===== config.mk =====
export PLATFORM = ihp-sg13g2
export DESIGN_NAME = noise_channel
export DESIGN_NICKNAME = d
export VERILOG_FILES = /design/src/rtl/noise_channel.sv
export SDC_FILE = /design/constraint.sdc
export NUM_CORES = 1
export LEC_CHECK = 0
export BUFFER_PORTS_ARGS = -buffer_cell sg13g2_buf_2
export CAP_MARGIN = 20
export CORE_MARGIN = 18
export CORE_UTILIZATION = 40
export DETAILED_ROUTE_END_ITERATION = 8
export REMOVE_ABC_BUFFERS = 1
export SLEW_MARGIN = 20
export SYNTH_ARGS = -nofsm -noshare
export SYNTH_HDL_FRONTEND = slang
export SYNTH_SLANG_ARGS = --single-unit

===== constraint.sdc =====
create_clock -name clk -period 1.5 [get_ports clk]
set_input_delay 0.3 -clock clk [delete_from_list [all_inputs] [get_ports clk]]
set_output_delay 0.3 -clock clk [all_outputs]
set_load 0.02 [all_outputs]

===== src/rtl/noise_channel.sv =====
// Noise channel (channel 4): a 15/7-bit LFSR clocked by a programmable
// divider, gated by a length counter and scaled by a volume envelope.
module noise_channel (
  input  logic       clk,
  input  logic       rst_n,
  input  logic       clk256,
  input  logic       clk64,
  input  logic [5:0] length_data,
  input  logic [3:0] init_volume,
  input  logic       env_dir,
  input  logic [2:0] env_period,
  input  logic [3:0] shift_freq,
  input  logic       width_mode,
  input  logic [2:0] div_ratio,
  input  logic       trigger,
  input  logic       length_enable,
  output logic [3:0] noise
);

  typedef enum logic {
    CH_OFF = 1'b0,
    CH_ON  = 1'b1
  } ch_state_e;

  ch_state_e   state_q, state_d;

  logic        s256_q, p256_q;
  logic        s64_q,  p64_q;
  logic        trg_q,  trg_p_q;

  logic [14:0] lfsr_q, lfsr_d;
  logic [3:0]  vol_q,  vol_d;
  logic [2:0]  env_q,  env_d;
  logic [6:0]  len_q,  len_d;
  logic [21:0] div_q,  div_d;
  logic [3:0]  noise_q, noise_d;

  logic        tick256, tick64, trig_tick;
  logic [6:0]  base;
  logic [21:0] reload;
  logic        step_ok;
  logic        fb;
  logic [14:0] lfsr_step;
  logic        dac_on;

  assign tick256   = s256_q & ~p256_q;
  assign tick64    = s64_q  & ~p64_q;
  assign trig_tick = trg_q  & ~trg_p_q;

  // Base period 8 clks for r=0, else 16*r; full period is base << s.
  // 112 << 15 still fits in 22 bits, so no shift value can overflow.
  assign base    = (div_ratio == 3'd0) ? 7'd8 : {div_ratio, 4'b0000};
  assign reload  = (22'(base) << shift_freq) - 22'd1;
  // Shift values 14 and 15 stop the LFSR entirely.
  assign step_ok = (shift_freq[3:1] != 3'b111);

  assign fb = lfsr_q[0] ^ lfsr_q[1];
  always_comb begin
    lfsr_step = {fb, lfsr_q[14:1]};
    if (width_mode) lfsr_step[6] = fb;
  end

  // A zero starting volume that can only fall means the DAC is off.
  assign dac_on = (init_volume != 4'd0) | env_dir;

  // Timebase and trigger synchronisers plus their previous-value flops.
  always_ff @(posedge clk or negedge rst_n) begin
    if (!rst_n) begin
      s256_q  <= 1'b0;
      p256_q  <= 1'b0;
      s64_q   <= 1'b0;
      p64_q   <= 1'b0;
      trg_q   <= 1'b0;
      trg_p_q <= 1'b0;
    end else begin
      s256_q  <= clk256;
      p256_q  <= s256_q;
      s64_q   <= clk64;
      p64_q   <= s64_q;
      trg_q   <= trigger;
      trg_p_q <= trg_q;
    end
  end

  // Channel state registers.
  always_ff @(posedge clk or negedge rst_n) begin
    if (!rst_n) begin
      state_q <= CH_OFF;
      lfsr_q  <= '1;
      vol_q   <= '0;
      env_q   <= '0;
      len_q   <= '0;
      div_q   <= '0;
      noise_q <= '0;
    end else begin
      state_q <= state_d;
      lfsr_q  <= lfsr_d;
      vol_q   <= vol_d;
      env_q   <= env_d;
      len_q   <= len_d;
      div_q   <= div_d;
      noise_q <= noise_d;
    end
  end

  // Next-state: trigger restarts everything and masks same-cycle events;
  // otherwise divider, length and envelope updates apply independently.
  always_comb begin
    state_d = state_q;
    lfsr_d  = lfsr_q;
    vol_d   = vol_q;
    env_d   = env_q;
    len_d   = len_q;
    div_d   = div_q;

    if (trig_tick) begin
      state_d = dac_on ? CH_ON : CH_OFF;
      lfsr_d  = '1;
      vol_d   = init_volume;
      env_d   = env_period;
      len_d   = 7'd64 - {1'b0, length_data};
      div_d   = reload;
    end else begin
      if (div_q == '0) begin
        div_d = reload;
        if (step_ok) lfsr_d = lfsr_step;
      end else begin
        div_d = div_q - 22'd1;
      end

      if (tick256 && length_enable && (state_q == CH_ON) && (len_q != '0)) begin
        len_d = len_q - 7'd1;
        if (len_q == 7'd1) state_d = CH_OFF;
      end

      // A counter already at or below 1 reaches zero on this tick; this
      // also covers a period that was 0 at trigger time and changed later.
      if (tick64 && (env_period != 3'd0)) begin
        if (env_q <= 3'd1) begin
          env_d = env_period;
          if (env_dir) begin
            if (vol_q != 4'd15) vol_d = vol_q + 4'd1;
          end else begin
            if (vol_q != 4'd0) vol_d = vol_q - 4'd1;
          end
        end else begin
          env_d = env_q - 3'd1;
        end
      end
    end
  end

  // Output sample from the current state, registered one clk later.
  always_comb begin
    noise_d = '0;
    if ((state_q == CH_ON) && !lfsr_q[0]) noise_d = vol_q;
  end

  assign noise = noise_q;

endmodule


===== ihp-sg13g2_excerpts/config.mk =====
# Excerpt of ihp-sg13g2/config.mk
# The design's config.mk overrides what is set with ?=.
export DONT_USE_CELLS += \
sg13g2_lgcp_1 \
sg13g2_sighold \
sg13g2_slgcp_1 \
sg13g2_dfrbp_2
export IO_PLACER_V ?= Metal2
export IO_PLACER_H ?= Metal3
export MIN_ROUTING_LAYER    ?= Metal2
export MAX_ROUTING_LAYER    ?= Metal5

===== ihp-sg13g2_excerpts/tech.lef =====
# Excerpt of ihp-sg13g2/lef/sg13g2_tech.lef
LAYER Metal2
  TYPE ROUTING ;
  DIRECTION VERTICAL ;
  PITCH 0.48 ;
  WIDTH 0.20 ;
END Metal2
LAYER Metal3
  TYPE ROUTING ;
  DIRECTION HORIZONTAL ;
  PITCH 0.42 ;
  WIDTH 0.20 ;
END Metal3
LAYER Metal4
  TYPE ROUTING ;
  DIRECTION VERTICAL ;
  PITCH 0.48 ;
  WIDTH 0.20 ;
END Metal4
LAYER Metal5
  TYPE ROUTING ;
  DIRECTION HORIZONTAL ;
  PITCH 0.42 ;
  WIDTH 0.20 ;
END Metal5
# Excerpt of ihp-sg13g2/lef/sg13g2_stdcell.lef
SITE CoreSite
  CLASS CORE ;
  SIZE 0.48 BY 3.78 ;
END CoreSite

===== ihp-sg13g2_excerpts/setRC.tcl =====
# Excerpt of ihp-sg13g2/setRC.tcl
# kohm/um and pF/um, for estimates until the routed wires are extracted.
set_layer_rc -layer Metal2 -resistance 2.53519E-03 -capacitance 1.69121E-04
set_layer_rc -layer Metal3 -resistance 1.54329E-03 -capacitance 1.82832E-04
set_layer_rc -layer Metal4 -resistance 6.31424E-04 -capacitance 1.66454E-04
set_layer_rc -layer Metal5 -resistance 6.84051E-04 -capacitance 8.57431E-05
set_wire_rc -signal -resistance 2.07259E-03 -capacitance 1.73072E-04
set_wire_rc -clock -resistance 2.48603E-03 -capacitance 1.44812E-04

===== ihp-sg13g2_excerpts/cells.lib =====
/* An excerpt, not the whole library; the values are those that the flow read. Cells: for some kinds
   of gate, the type with the most total area after synthesis of the first run. Some cells of the
   worst setup path after synthesis of the first run are included. Delay tables are given for some
   arcs of that path. Everything else is left out. */
/* ihp-sg13g2/lib/sg13g2_stdcell_typ_1p20V_25C.lib */
library (sg13g2_stdcell_typ_1p20V_25C) {
  delay_model : table_lookup;
  capacitive_load_unit (1,pf);
  leakage_power_unit : "1pW";
  time_unit : "1ns";
  voltage_unit : "1V";
  nom_temperature : 25;
  nom_voltage : 1.2;
  operating_conditions (sg13g2_stdcell_typ_1p20V_25C) {
    process : 1;
    temperature : 25;
    voltage : 1.2;
  }
  lu_table_template (TIMING_DELAY_7x7ds1) {
    variable_1 : input_net_transition;
    variable_2 : total_output_net_capacitance;
  }
  cell (sg13g2_buf_8) {
    area : 23.5872;
    pin (X) {
      direction : "output";
      function : "A";
      timing () {
        related_pin : "A";
        timing_sense : positive_unate;
        timing_type : combinational;
        cell_rise (TIMING_DELAY_7x7ds1) {
          index_1 ("0.0186, 0.0966, 0.174, 0.3294, 0.6408, 1.263, 2.5074");
          index_2 ("0.001, 0.1872, 0.312, 0.5184, 0.864, 1.44, 2.4");
          values ( \
            "0.0558704, 0.128711, 0.172578, 0.244419, 0.365035, 0.565099, 0.898737", \
            "0.0936785, 0.167695, 0.211413, 0.283443, 0.403843, 0.604508, 0.938082", \
            "0.118276, 0.194256, 0.23788, 0.309986, 0.430223, 0.630608, 0.964049", \
            "0.153844, 0.234287, 0.277558, 0.348997, 0.468887, 0.668695, 1.00243", \
            "0.202884, 0.292883, 0.335451, 0.406911, 0.526009, 0.725633, 1.05896", \
            "0.269509, 0.377137, 0.419155, 0.489546, 0.608051, 0.806617, 1.13888", \
            "0.359444, 0.487487, 0.536873, 0.606497, 0.725066, 0.923544, 1.25452" \
          );
        }
      }
    }
    pin (A) {
      direction : "input";
      capacitance : 0.00856578;
    }
  }
  cell (sg13g2_dfrbpq_1) {
    area : 48.9888;
    cell_leakage_power : 510.516;
    pin (Q) {
      direction : "output";
      function : "IQ";
    }
    pin (CLK) {
      direction : "input";
      capacitance : 0.00276968;
    }
    pin (D) {
      direction : "input";
      capacitance : 0.00141962;
    }
    pin (RESET_B) {
      direction : "input";
      capacitance : 0.00508666;
    }
    ff (IQ,IQN) {
      clear : "RESET_B'";
      clocked_on : "CLK";
      next_state : "D";
    }
  }
  cell (sg13g2_nand2_1) {
    area : 7.2576;
    cell_leakage_power : 81.2456;
    pin (Y) {
      direction : "output";
      function : "!(A*B)";
    }
    pin (A) {
      direction : "input";
      capacitance : 0.00288593;
    }
    pin (B) {
      direction : "input";
      capacitance : 0.00297812;
    }
  }
  cell (sg13g2_nor4_2) {
    area : 21.7728;
    pin (Y) {
      direction : "output";
      function : "!(A+B+C+D)";
      timing () {
        related_pin : "A";
        timing_sense : negative_unate;
        timing_type : combinational;
        cell_rise (TIMING_DELAY_7x7ds1) {
          index_1 ("0.0186, 0.0966, 0.174, 0.3294, 0.6408, 1.263, 2.5074");
          index_2 ("0.001, 0.0468, 0.078, 0.1296, 0.216, 0.36, 0.6");
          values ( \
            "0.111204, 0.386114, 0.570494, 0.875226, 1.38517, 2.23498, 3.65122", \
            "0.13666, 0.41212, 0.597162, 0.9026, 1.41326, 2.26325, 3.67965", \
            "0.153314, 0.431654, 0.616906, 0.92241, 1.43355, 2.28362, 3.69974", \
            "0.175937, 0.465974, 0.651832, 0.95763, 1.47227, 2.31937, 3.73643", \
            "0.202236, 0.523651, 0.715443, 1.02435, 1.53574, 2.3867, 3.80406", \
            "0.226634, 0.61119, 0.819002, 1.14323, 1.66535, 2.51877, 3.93516", \
            "0.251214, 0.738489, 0.981652, 1.3404, 1.89618, 2.77534, 4.20275" \
          );
        }
      }
    }
    pin (A) {
      direction : "input";
      capacitance : 0.00575888;
    }
    pin (B) {
      direction : "input";
      capacitance : 0.00571716;
    }
    pin (C) {
      direction : "input";
      capacitance : 0.00567206;
    }
    pin (D) {
      direction : "input";
      capacitance : 0.00553397;
    }
  }
  cell (sg13g2_o21ai_1) {
    area : 9.072;
    cell_leakage_power : 126.64;
    pin (Y) {
      direction : "output";
      function : "!((A1+A2)*B1)";
    }
    pin (A1) {
      direction : "input";
      capacitance : 0.00337155;
    }
    pin (A2) {
      direction : "input";
      capacitance : 0.0033406;
    }
    pin (B1) {
      direction : "input";
      capacitance : 0.00320963;
    }
  }
  cell (sg13g2_xnor2_1) {
    area : 14.5152;
    cell_leakage_power : 194.767;
    pin (Y) {
      direction : "output";
      function : "!(A^B)";
    }
    pin (A) {
      direction : "input";
      capacitance : 0.00562179;
    }
    pin (B) {
      direction : "input";
      capacitance : 0.00508831;
    }
  }
}

== Use of the excerpt's cells after synthesis of the first run ==
Instances and area
  dfrbpq_1: count 62, total area 3037.3 um^2
  o21ai_1: count 38, total area 344.7 um^2
  nand2_1: count 47, total area 341.1 um^2
  xnor2_1: count 22, total area 319.3 um^2
  buf_8: count 3, total area 70.8 um^2
  nor4_2: count 2, total area 43.5 um^2
  types not in the excerpt (31): count 273, total area 2806.4 um^2
  all cells: count 447, total area 6963.2 um^2

== Worst setup path after synthesis of the first run, arc by arc ==
OpenSTA, ideal clock, no wires.
Start of the path
  path type: register -> register
  clock arrival at the launching flip-flop: 0.0000 ns
Arc by arc
  dfrbpq_1: arc CLK -> Q, edges rise -> fall, input transition 0.0000 ns, fanout 5, load capacitance 0.0207 pF, cell delay 0.1935 ns
  nor4_2: arc A -> Y, edges fall -> rise, input transition 0.0709 ns, fanout 4, load capacitance 0.0144 pF, cell delay 0.2090 ns
  nand4_1: arc B -> Y, edges rise -> fall, input transition 0.1824 ns, fanout 1, load capacitance 0.0036 pF, cell delay 0.1394 ns
  buf_4: arc A -> X, edges fall -> fall, input transition 0.0963 ns, fanout 6, load capacitance 0.0220 pF, cell delay 0.1145 ns
  nor4_2: arc D -> Y, edges fall -> rise, input transition 0.0340 ns, fanout 5, load capacitance 0.0222 pF, cell delay 0.1959 ns
  and2_1: arc A -> X, edges rise -> rise, input transition 0.2455 ns, fanout 1, load capacitance 0.0087 pF, cell delay 0.1581 ns
  buf_8: arc A -> X, edges rise -> rise, input transition 0.0551 ns, fanout 5, load capacitance 0.0194 pF, cell delay 0.0808 ns
  and2_2: arc A -> X, edges rise -> rise, input transition 0.0249 ns, fanout 1, load capacitance 0.0087 pF, cell delay 0.0981 ns
  buf_8: arc A -> X, edges rise -> rise, input transition 0.0384 ns, fanout 6, load capacitance 0.0327 pF, cell delay 0.0779 ns
  buf_16: arc A -> X, edges rise -> rise, input transition 0.0305 ns, fanout 10, load capacitance 0.0595 pF, cell delay 0.0734 ns
  nand2_2: arc B -> Y, edges rise -> fall, input transition 0.0292 ns, fanout 1, load capacitance 0.0059 pF, cell delay 0.0476 ns
  a21oi_2: arc A1 -> Y, edges fall -> rise, input transition 0.0454 ns, fanout 1, load capacitance 0.0014 pF, cell delay 0.0524 ns
End of the path
  data arrival time: 1.4405 ns
  required time: 1.3716 ns
  path slack: -0.0689 ns

==> out/qor.csv, run 1 <==
stage,metric,value,unit
outcome,status,"complete, but fails checks",
outcome,failing checks,max-fanout violations,
synth,main combinational cell family by area after synthesis,simple AND/OR/NAND/NOR gates,
synth,Mapped Area,6964,um2
critical_path,CP top delay family,simple AND/OR/NAND/NOR gates,
min_path,worst hold-check path type,in2reg,
route,WL/cell,21.40,um
die,io pins,32,
cells_and_area,ANT cells,0,
route,final WL,12.22,mm
timing,pins over their fanout limit,1,
critical_path,CP max stage delay,0.19,ns
timing,Setup Skew,0.002927,ns
die,Starting Density,0.4120,
synth,syn avg cell area,15.58,um2
pwr,peak supply drop,8.294,mV
cells_and_area,Final Instance Area,8199,um2
clock_network,TritonCTS buffer count,17,
critical_path,crit-path cells,nor4_2 -> nand4_1 -> nor4_2 -> buf_2 -> and2_2 -> and2_2 -> buf_8 -> nor2_1 -> nor3_1,
timing,Slew Limit Fails,0,
place,# port buffers,31,
route,Iter 0 DRT Violations,233,
timing,Hold Fails Final Rpt,0,
clock_network,clock-pin slew on the worst setup and hold paths,0.03,ns
timing,worst-margin pin slew,0.3260,ns
synth,Seq cells post-synth,62,
synth,XOR/XNOR Fraction of Synth Area,0.06462,
cells_and_area,synthesis-to-finish area growth,17.74,%
timing,fmax,716.0,MHz
timing,Rel. slew slack,0.8700,
pwr,Lkg Pwr,589.3,nW
cells_and_area,Filler Cells Inserted,996,
synth,YS warnings,1,
job,Max-cap violations,0,
critical_path,Crit-path slowest cell,dfrbpq_2,
place,DP Wirelength,9.717,mm
global_routing,first-pass GRT wire length,20.34,mm
synth,top post-synthesis cells by area,"dfrbpq_1, o21ai_1, nand2_1",
timing,Fin Setup TNS,0,ns
global_routing,initial antenna violation count,0,
clock_network,CTS Buffer Depth,2,
critical_path,CP Launch Type,flop,
synth,sequential area share after synthesis,0.4362,
timing,post-route minimum period,1.397,ns
pwr,Flop pwr share,0.585,
synth,Synth Instances,447,
synth,most frequent cell after synthesis,dfrbpq_1,
route,vias post-DR,3426,
critical_path,critical path capture point type,flop,
synth,Yosys top cell area share,0.4362,
pwr,Total Power,0.004338,W
timing,worst hold margin,0.06053,ns
pwr,Pwr per Cell Area,529.0,nW/um2
clock_network,clock latency on the worst-skew pair,0.33,ns
timing,final setup violation count,0,
synth,"top cells by count, synth","dfrbpq_1, nand2_1, o21ai_1",
clock_network,cts-stage hold buffer count,0,
critical_path,CP arrival,1.59,ns
die,Die ar.,28210,um2
cells_and_area,Non-Filler Instances,571,
clock_network,CTS tree,done,
global_routing,total track usage,0.06083,
critical_path,Worst R2R Setup Slack,0.10,ns
critical_path,crit path kind,reg2reg,
synth,library cells used by synthesis,37,
pwr,Psw,0.0008325,W
clock_network,Sink Count,62,
route,# DRC,0,
global_routing,vias in the first global route,3521,
synth,post-synth top area cell,dfrbpq_1,
cells_and_area,Layout Nets,599,
place,"Cell Area, Placed",7729,um2
critical_path,Critical path buffers and inverters,2,
route,remaining antenna violation count,0,
synth,Simple-Gate Fraction of Synth Area,0.2616,
synth,mux share of post-synthesis cell area,0.02345,
die,tapcell count,0,
place,RePlAce Congestion,0.4844,
global_routing,largest net degree at the start of global routing,17,
pwr,power share of the clock group,0.290,
timing,Tcrit/Tclk final,0.9311,
synth,Synth Flop Type,dfrbpq_1,
critical_path,crit-path max FO,8,
critical_path,CP Data Required Time,1.69,ns
die,Die Y,167.9,um
die,row count,34,
synth,Compound-Gate Fraction of Synth Area,0.1521,
clock_network,CTS Root Cell,buf_4,
die,die width,167.9,um
global_routing,global route overflow,0,
pwr,Gate power share,0.125,
pwr,Sw Share,0.1919,
clock_network,CTS H-Tree Depth,4,
route,Via density,6.000,
cells_and_area,share of layout cells above drive strength 1,0.1821,
place,cell count after placement,548,
pwr,Pint,0.003505,W
route,TritonRoute pass-1 iters,4,
die,core region area,16900,um2
-- timing repair --
action / 4_1_cts / 5_1_grt
cloned: 0 / 0
pin swaps: 1 / 3
endpoints found under the setup margin: 1 / 24
resized for setup: 0 / 5
setup buffers: 0 / 4
-- power by group through the flow --
stage	Sequential [W]	Combinational (W)	Clock, W
3_3_place_gp	0.00255	0.000519	0
3_5_place_dp	0.00255	0.000535	0
6_report	0.00254	0.000542	0.00126
2_1_floorplan	0.00254	0.000316	0
5_1_grt	0.00256	0.000607	0.00135
4_1_cts	0.00253	0.000539	0.00128
-- cell type report --
type	count	area [um2]	area share
timing repair buffer	135	1168	0.1425
inverter	12	65.32	0.007966
clock buffer	17	391.9	0.04780
multi-input combinational	343	3524	0.4297
clock inverter	2	10.89	0.001328
sequential	62	3039	0.3707
-- through the flow --
step                setup WS, ns  utilization
finish                    0.1033       0.4851
global route            -0.01375       0.4851
CTS                     0.003375       0.4811
detailed placement       -0.1120       0.4573
global placement        -0.04468       0.4573
floorplan                -0.4926            -
-- worst reg2reg max path, delay by kind of cell (launching register included) --
kind                   cells  stage delay [ns]
buffers and inverters      2             0.22
and+or+nand+nor            7             0.84
DFF                        1             0.19
-- cells in the final DEF, fill, tap and decap left out --
master and n:
nand2b_1 18, buf_4 7, a21oi_1 29, a21o_1 4
nor2b_1 22, nor3_1 14, nand2_1 47, o21ai_1 38
and2_2 2, nand3b_1 4, a22oi_1 12, and2_1 12
nand3_1 10, nor4_1 9, and4_1 1, dfrbpq_1 61
and3_1 3, or2_1 6, mux2_1 9, or4_1 1
inv_1 14, nor3_2 1, dfrbpq_2 1, a21oi_2 12
nand4_1 4, buf_1 81, or3_1 3, buf_8 20
nor2_1 27, a221oi_1 7, buf_2 44, nor4_2 4
nand2_2 12, xnor2_1 22, xor2_1 9, or2_2 1
-- flip-flops by register name (all words and copies together) (netlist names) --
signal	cells
trg_q	1
env_q	3
div_q	22
trg_p_q	1
p256_q	1
p64_q	1
s256_q	1
len_q	7
s64_q	1
lfsr_q	15
noise	4
state_q	1
vol_q	4
-- kinds of logic (layout without fill, tap and decap cells) --
group	Yosys count	after routing
xor+xnor	31	31
mux	9	9
buf+inv	42	166
compound gates	102	102
simple gates	201	201
flops	62	62
-- per-layer routing --
metal	wire length (um)	global-route usage	part of all wire
Metal5	0	0	0
Metal4	358	0	0.029
Metal3	4994	0.09118	0.41
Metal2	6868	0.1605	0.56
-- worst paths after layout --
check,endpoint,cells after the start,from
max,lfsr_q[6]$_DFFE_PN1P_,9,div_q[0]$_DFF_PN0_
min,s64_q$_DFF_PN0_,1,clk64
max reg2reg,lfsr_q[6]$_DFFE_PN1P_,9,div_q[0]$_DFF_PN0_
min reg2reg,p64_q$_DFF_PN0_,0,s64_q$_DFF_PN0_
max in group asynchronous,trg_q$_DFF_PN0_,3,rst_n
min in group asynchronous,noise[1]$_DFF_PN0_,1,rst_n
No activity file was read; power rests on OpenSTA's default activity.
==> inputs of run 2 (changes only) <==
- CORE_UTILIZATION: 40 -> 54
- PLACE_DENSITY: not set -> 0.77
- SKIP_CTS_REPAIR_TIMING: not set -> 1
==> out/qor.csv, run 2 (synthesis gave the netlist of run 1 again) <==
stage,metric,value,unit,change
critical_path,CP arrival,1.73,ns,was 1.59 ns
cells_and_area,Layout Nets,604,,was 599
critical_path,Critical path buffers and inverters,3,,was 2
timing,Rel. slew slack,0.8549,,was 0.8700
critical_path,crit path kind,reg2reg,,unchanged
pwr,Lkg Pwr,300.9,nW,was 589.3 nW
cells_and_area,biggest regs,"div_q x22, lfsr_q x15, len_q x7",,unchanged
min_path,worst hold-check path type,in2reg,,unchanged
route,remaining antenna violation count,0,,unchanged
clock_network,clock latency on the worst-skew pair,0.32,ns,was 0.33 ns
min_path,min-delay src,trigger,,was clk64
global_routing,Metal3 Use GR,0.1057,,was 0.09118
place,Placement Setup Slack,-0.1031,ns,was -0.1120 ns
critical_path,Worst R2R Setup Slack,-0.02,ns,was 0.10 ns
clock_network,TritonCTS buffer count,17,,unchanged
die,die width,149.6,um,was 167.9 um
die,Starting Density,0.5608,,was 0.4120
route,# DRC,0,,unchanged
place,RePlAce Congestion,0.5251,,was 0.4844
critical_path,CP Data Required Time,1.71,ns,was 1.69 ns
die,tapcell count,0,,unchanged
cells_and_area,Filler Cells Inserted,622,,was 996
place,# port buffers,31,,unchanged
global_routing,total track usage,0.07936,,was 0.06083
global_routing,gr busiest metal,Metal2,,unchanged
pwr,peak supply drop,6.377,mV,was 8.294 mV
outcome,failing checks,"max-fanout violations, negative setup slack",,was max-fanout violations
timing,Tcrit/Tclk final,1.016,,was 0.9311
clock_network,CTS Root Cell,buf_4,,unchanged
critical_path,critical path capture point,div_q[21]$_DFF_PN0_,,was lfsr_q[6]$_DFFE_PN1P_
critical_path,CP Launch Type,flop,,unchanged
job,Max-cap violations,0,,unchanged
critical_path,Crit-path slowest cell,nor4_2,,was dfrbpq_2
critical_path,critical path capture point type,flop,,unchanged
critical_path,CP Depth,9,,unchanged
route,vias post-DR,3542,,"was 3,426"
clock_network,CTS tree,done,,unchanged
cells_and_area,Multi-input gate area,3625,um2,was 3524 um2
timing,final setup violation count,3,,was 0
cells_and_area,share of layout cells above drive strength 1,0.2274,,was 0.1821
critical_path,crit-path cells,nor4_2 -> nand4_1 -> buf_2 -> nor4_2 -> buf_1 -> a21oi_2 -> buf_2 -> nor4_2 -> a21o_1,,was nor4_2 -> nand4_1 -> nor4_2 -> buf_2 -> and2_2 -> and2_2 -> buf_8 -> nor2_1 -> nor3_1
cells_and_area,synthesis-to-finish area growth,21.05,%,was 17.74%
cells_and_area,Sequential Area,3043,um2,was 3039 um2
place,DP Wirelength,9.700,mm,was 9.717 mm
timing,fin worst setup slack,-0.02353,ns,was 0.1033 ns
route,final WL,12.86,mm,was 12.22 mm
route,Iter 0 DRT Violations,228,,was 233
die,Die Y,149.6,um,was 167.9 um
cells_and_area,Largest register FFs,22,,unchanged
die,core region area,12420,um2,"was 16,900 um2"
timing,pins over their fanout limit,1,,unchanged
global_routing,first-pass GRT wire length,20.56,mm,was 20.34 mm
timing,Fin Setup TNS,-0.04025,ns,was 0 ns
timing,fmax,656.4,MHz,was 716.0 MHz
timing,Setup Skew,0.004676,ns,was 0.002927 ns
cells_and_area,register bank with the most flops,div_q,,unchanged
critical_path,worst-case reg-to-reg path depth,9,,unchanged
clock_network,CTS Buffer Depth,2,,unchanged
route,TritonRoute pass-1 iters,4,,unchanged
critical_path,r2r startpoint,div_q[1]$_DFF_PN0_,,was div_q[0]$_DFF_PN0_
cells_and_area,most frequent cells in the layout,"buf_1, dfrbpq_1, buf_2",,"was buf_1, dfrbpq_1, nand2_1"
timing,post-route minimum period,1.524,ns,was 1.397 ns
critical_path,crit-path max FO,4,,was 8
global_routing,GR Layer Usage Metal2,0.2259,,was 0.1605
global_routing,global route overflow,0,,unchanged
clock_network,clock-pin slew on the worst setup and hold paths,0.03,ns,about the same
timing,Hold Fails Final Rpt,0,,unchanged
die,Die ar.,22370,um2,"was 28,210 um2"
global_routing,vias in the first global route,3458,,"was 3,521"
global_routing,Metal4 Use GR,0,,unchanged
place,"Cell Area, Placed",7671,um2,was 7729 um2
outcome,status,"complete, but fails checks",,unchanged
timing,RSZ-0062 raised after global routing,true,,
clock_network,CTS H-Tree Depth,4,,unchanged
pwr,Pwr per Cell Area,516.9,nW/um2,was 529.0 nW/um2
critical_path,Worst Setup SP,div_q[1]$_DFF_PN0_,,was div_q[0]$_DFF_PN0_
cells_and_area,Final Instance Area,8430,um2,was 8199 um2
global_routing,largest net degree at the start of global routing,17,,unchanged
die,row count,29,,was 34
cells_and_area,ANT cells,0,,unchanged
global_routing,initial antenna violation count,0,,unchanged
route,WL/cell,22.33,um,was 21.40 um
critical_path,CP top delay family,simple AND/OR/NAND/NOR gates,,unchanged
clock_network,Sink Count,62,,unchanged
timing,Slew Limit Fails,0,,unchanged
cells_and_area,"most common cell after layout, fill and taps aside",buf_1,,unchanged
critical_path,CP max stage delay,0.20,ns,was 0.19 ns
critical_path,CP dominant cell by count,nor4_2,,
die,io pins,32,,unchanged
route,Via density,6.149,,was 6.000
critical_path,R2R Path End,div_q[21]$_DFF_PN0_,,was lfsr_q[6]$_DFFE_PN1P_
timing,worst-margin pin slew,0.3639,ns,was 0.3260 ns
==> run 2: cell types whose count changed in the layout (fill, tap and decap cells not counted), sizes merged <==
cell	before	now
buf	152	157
==> run 2: cell type report <==
type | count | share of cell area
clock buffer | 17 | 0.04649
clock inverter | 2 | 0.001291
inverter | 12 | 0.007749
multi-input combinational | 343 | 0.4300
sequential | 62 | 0.3610
timing repair buffer | 140 | 0.1535
==> run 2: report_power, final <==
part | total, W | switching, W | internal, W
clock | 0.00124 | 0.000440 | 0.000804
combinational | 0.000568 | 0.000294 | 0.000273
sequential | 0.00255 | 0.000108 | 0.00244
total | 0.00436 | 0.000842 | 0.00351
==> run 2: per-layer routing <==
layer,routed length (um),share of wire,up-vias
Metal5,0,0,-
Metal4,481,0.037,0
Metal3,4808,0.37,100
Metal2,7574,0.59,1590
Metal1,-,-,1852
==> run 2: metrics by stage <==
stage	utilization	std cells	hold slack, ns	total power (W)
6_report	0.6788	576	0.05977	0.004358
5_1_grt	0.6788	576	0.02386	0.004522
4_1_cts	0.6502	565	0.04607	0.004339
3_5_place_dp	0.6178	546	0.2004	0.003086
3_3_place_gp	0.6178	546	0.1960	0.003057
2_1_floorplan	-	417	0.1911	0.002853
==> run 2: how the worst min path moves through the flow <==
stage / endpoint / cells past startpoint
2_1_floorplan: p64_q$_DFF_PN0_ / 0
3_3_place_gp: p64_q$_DFF_PN0_ / 0
3_5_place_dp: p64_q$_DFF_PN0_ / 0
4_1_cts: trg_q$_DFF_PN0_ / 1
5_1_grt: trg_q$_DFF_PN0_ / 1
6_report: trg_q$_DFF_PN0_ / 1
==> inputs of run 3 (changes only) <==
- clock period: 1.5 -> 1.3 ns (I/O delays scaled with it)
==> out/qor.csv, run 3 (synthesis gave the netlist of run 1 again) <==
stage,metric,value,unit,change
outcome,status,"complete, but fails checks",,unchanged
outcome,failing checks,"max-fanout violations, negative setup slack",,unchanged
timing,worst hold margin,0.1065,ns,was 0.05977 ns
timing,RSZ-0062 raised after global routing,true,,unchanged
clock_network,clock latency on the worst-skew pair,0.33,ns,was 0.32 ns
clock_network,clock-pin slew on the worst setup and hold paths,0.03,ns,about the same
timing,post-route minimum period,1.431,ns,was 1.524 ns
route,Iter 0 DRT Violations,241,,was 228
critical_path,CP Launch Type,flop,,unchanged
route,TritonRoute pass-1 iters,5,,was 4
critical_path,Critical path buffers and inverters,3,,unchanged
die,core region area,12420,um2,unchanged
place,# port buffers,31,,unchanged
die,Die ar.,22370,um2,unchanged
place,DP Wirelength,9.990,mm,was 9.700 mm
min_path,hold depth,3,,was 1
clock_network,CTS H-Tree Depth,4,,unchanged
die,die width,149.6,um,unchanged
global_routing,global route overflow,0,,unchanged
timing,Setup Skew,0.007645,ns,was 0.004676 ns
place,"Cell Area, Placed",7943,um2,was 7671 um2
cells_and_area,Largest register FFs,22,,unchanged
critical_path,crit-path cells,nor4_2 -> nand4_1 -> buf_2 -> nor4_2 -> buf_2 -> and2_1 -> and2_2 -> buf_4 -> nand2_2 -> a21oi_2,,was nor4_2 -> nand4_1 -> buf_2 -> nor4_2 -> buf_1 -> a21oi_2 -> buf_2 -> nor4_2 -> a21o_1
die,tapcell count,0,,unchanged
cells_and_area,biggest regs,"div_q x22, lfsr_q x15, len_q x7",,unchanged
critical_path,crit-path max FO,5,,was 4
clock_network,TritonCTS buffer count,17,,unchanged
die,io pins,32,,unchanged
min_path,worst hold-check path type,in2reg,,unchanged
timing,Fin Setup TNS,-3.170,ns,was -0.04025 ns
timing,pins over their fanout limit,1,,unchanged
critical_path,CP top delay family,simple AND/OR/NAND/NOR gates,,unchanged
min_path,Hold Path End,env_q[1]$_DFFE_PN0P_,,was trg_q$_DFF_PN0_
job,Max-cap violations,0,,unchanged
clock_network,Sink Count,62,,unchanged
route,final WL,12.84,mm,was 12.86 mm
pwr,Total Power,0.005067,W,was 0.004358 W
critical_path,CP arrival,1.63,ns,was 1.73 ns
critical_path,worst-case reg-to-reg path depth,10,,was 9
cells_and_area,"most common cell after layout, fill and taps aside",buf_1,,unchanged
cells_and_area,most frequent cells in the layout,"buf_1, dfrbpq_1, buf_2",,unchanged
timing,Hold Fails Final Rpt,0,,unchanged
critical_path,r2r startpoint,div_q[3]$_DFF_PN0_,,was div_q[1]$_DFF_PN0_
global_routing,total track usage,0.07982,,was 0.07936
route,WL/cell,21.01,um,was 22.33 um
cells_and_area,Final Instance Area,8713,um2,was 8430 um2
cells_and_area,Layout Nets,639,,was 604
cells_and_area,register bank with the most flops,div_q,,unchanged
route,# DRC,0,,unchanged
critical_path,critical path capture point type,flop,,unchanged
die,Starting Density,0.5608,,unchanged
route,remaining antenna violation count,0,,unchanged
clock_network,CTS tree,done,,unchanged
timing,Tcrit/Tclk final,1.101,,was 1.016
die,Die Y,149.6,um,unchanged
timing,Rel. slew slack,0.9082,,was 0.8549
route,Via density,6.044,,was 6.149
timing,fmax,698.9,MHz,was 656.4 MHz
timing,Slew Limit Fails,0,,unchanged
global_routing,vias in the first global route,3572,,"was 3,458"
route,vias post-DR,3693,,"was 3,542"
cells_and_area,share of layout cells above drive strength 1,0.2177,,was 0.2274
critical_path,CP max stage delay,0.18,ns,was 0.20 ns
critical_path,R2R Path End,lfsr_q[8]$_DFFE_PN1P_,,was div_q[21]$_DFF_PN0_
die,row count,29,,unchanged
timing,worst-margin pin slew,0.2301,ns,was 0.3639 ns
cells_and_area,ANT cells,0,,unchanged
pwr,Lkg Pwr,285.6,nW,was 300.9 nW
clock_network,CTS Buffer Depth,2,,unchanged
min_path,min-delay src,env_period[1],,was trigger
critical_path,crit path kind,reg2reg,,unchanged
cells_and_area,synthesis-to-finish area growth,25.12,%,was 21.05%
place,RePlAce Congestion,0.5212,,was 0.5251
critical_path,CP Data Required Time,1.50,ns,was 1.71 ns
global_routing,initial antenna violation count,0,,unchanged
timing,final setup violation count,33,,was 3
timing,fin worst setup slack,-0.1309,ns,was -0.02353 ns
critical_path,Crit-path slowest cell,dfrbpq_1,,was nor4_2
critical_path,Worst R2R Setup Slack,-0.13,ns,was -0.02 ns
global_routing,first-pass GRT wire length,20.71,mm,was 20.56 mm
pwr,peak supply drop,10.03,mV,was 6.377 mV
global_routing,largest net degree at the start of global routing,17,,unchanged
pwr,Pwr per Cell Area,581.6,nW/um2,was 516.9 nW/um2
clock_network,CTS Root Cell,buf_4,,unchanged
cells_and_area,final design utilization,0.7016,,was 0.6788
## run 3: cell count changes in the layout (fill, tap and decap cells not counted), sizes merged
cell | previous run | this run
buf | 157 | 189
dlygate4sd3 | 0 | 3
## run 3: worst max-delay path by stage
stage,startpoint,to,slack (ns),cells after the start
floorplan,trg_q$_DFF_PN0_,div_q[21]$_DFF_PN0_,-0.69,4
global placement,div_ratio[1],div_q[19]$_DFF_PN0_,-0.25,9
detailed placement,div_ratio[1],div_q[19]$_DFF_PN0_,-0.33,9
CTS,div_q[5]$_DFF_PN0_,lfsr_q[8]$_DFFE_PN1P_,-0.23,9
global route,div_q[5]$_DFF_PN0_,div_q[11]$_DFF_PN0_,-0.20,10
finish,div_q[3]$_DFF_PN0_,lfsr_q[8]$_DFFE_PN1P_,-0.13,10
## run 3: stage by stage
step                cells  worst slack [ns]
finish                611           -0.1309
CTS                   599           -0.2323
global route          611           -0.2014
floorplan             417           -0.6926
detailed placement    580           -0.3262
global placement      580           -0.2539
## run 3: cell type report
type,count,area (um2)
fillers,611,3705
multi-input cells,343,3642
flip-flops and latches,62,3041
repair buffers,175,1562
clock buffers,17,391.9
inverters,12,65.32
clock inverters,2,10.89
## run 3: tightest hold or removal path, delay by kind of cell
kind            cells  cell delay [ns]
compound gates      1             0.05
buf+inv             2             0.09
## run 3: power by group
part / internal (W) / switching [W] / total (W)
clock: 0.000929 / 0.000514 / 0.00144
sequential: 0.00281 / 0.000120 / 0.00293
combinational: 0.000345 / 0.000349 / 0.000694
total: 0.00408 / 0.000984 / 0.00507
## run 3: metal layers
layer   global-route usage  vias up  wire length (um)
Metal1                   -     1925                 -
Metal2              0.2252     1635              7321
Metal3              0.1065      133              4813
Metal4            0.001655        0               701
Metal5                   0        -                 0
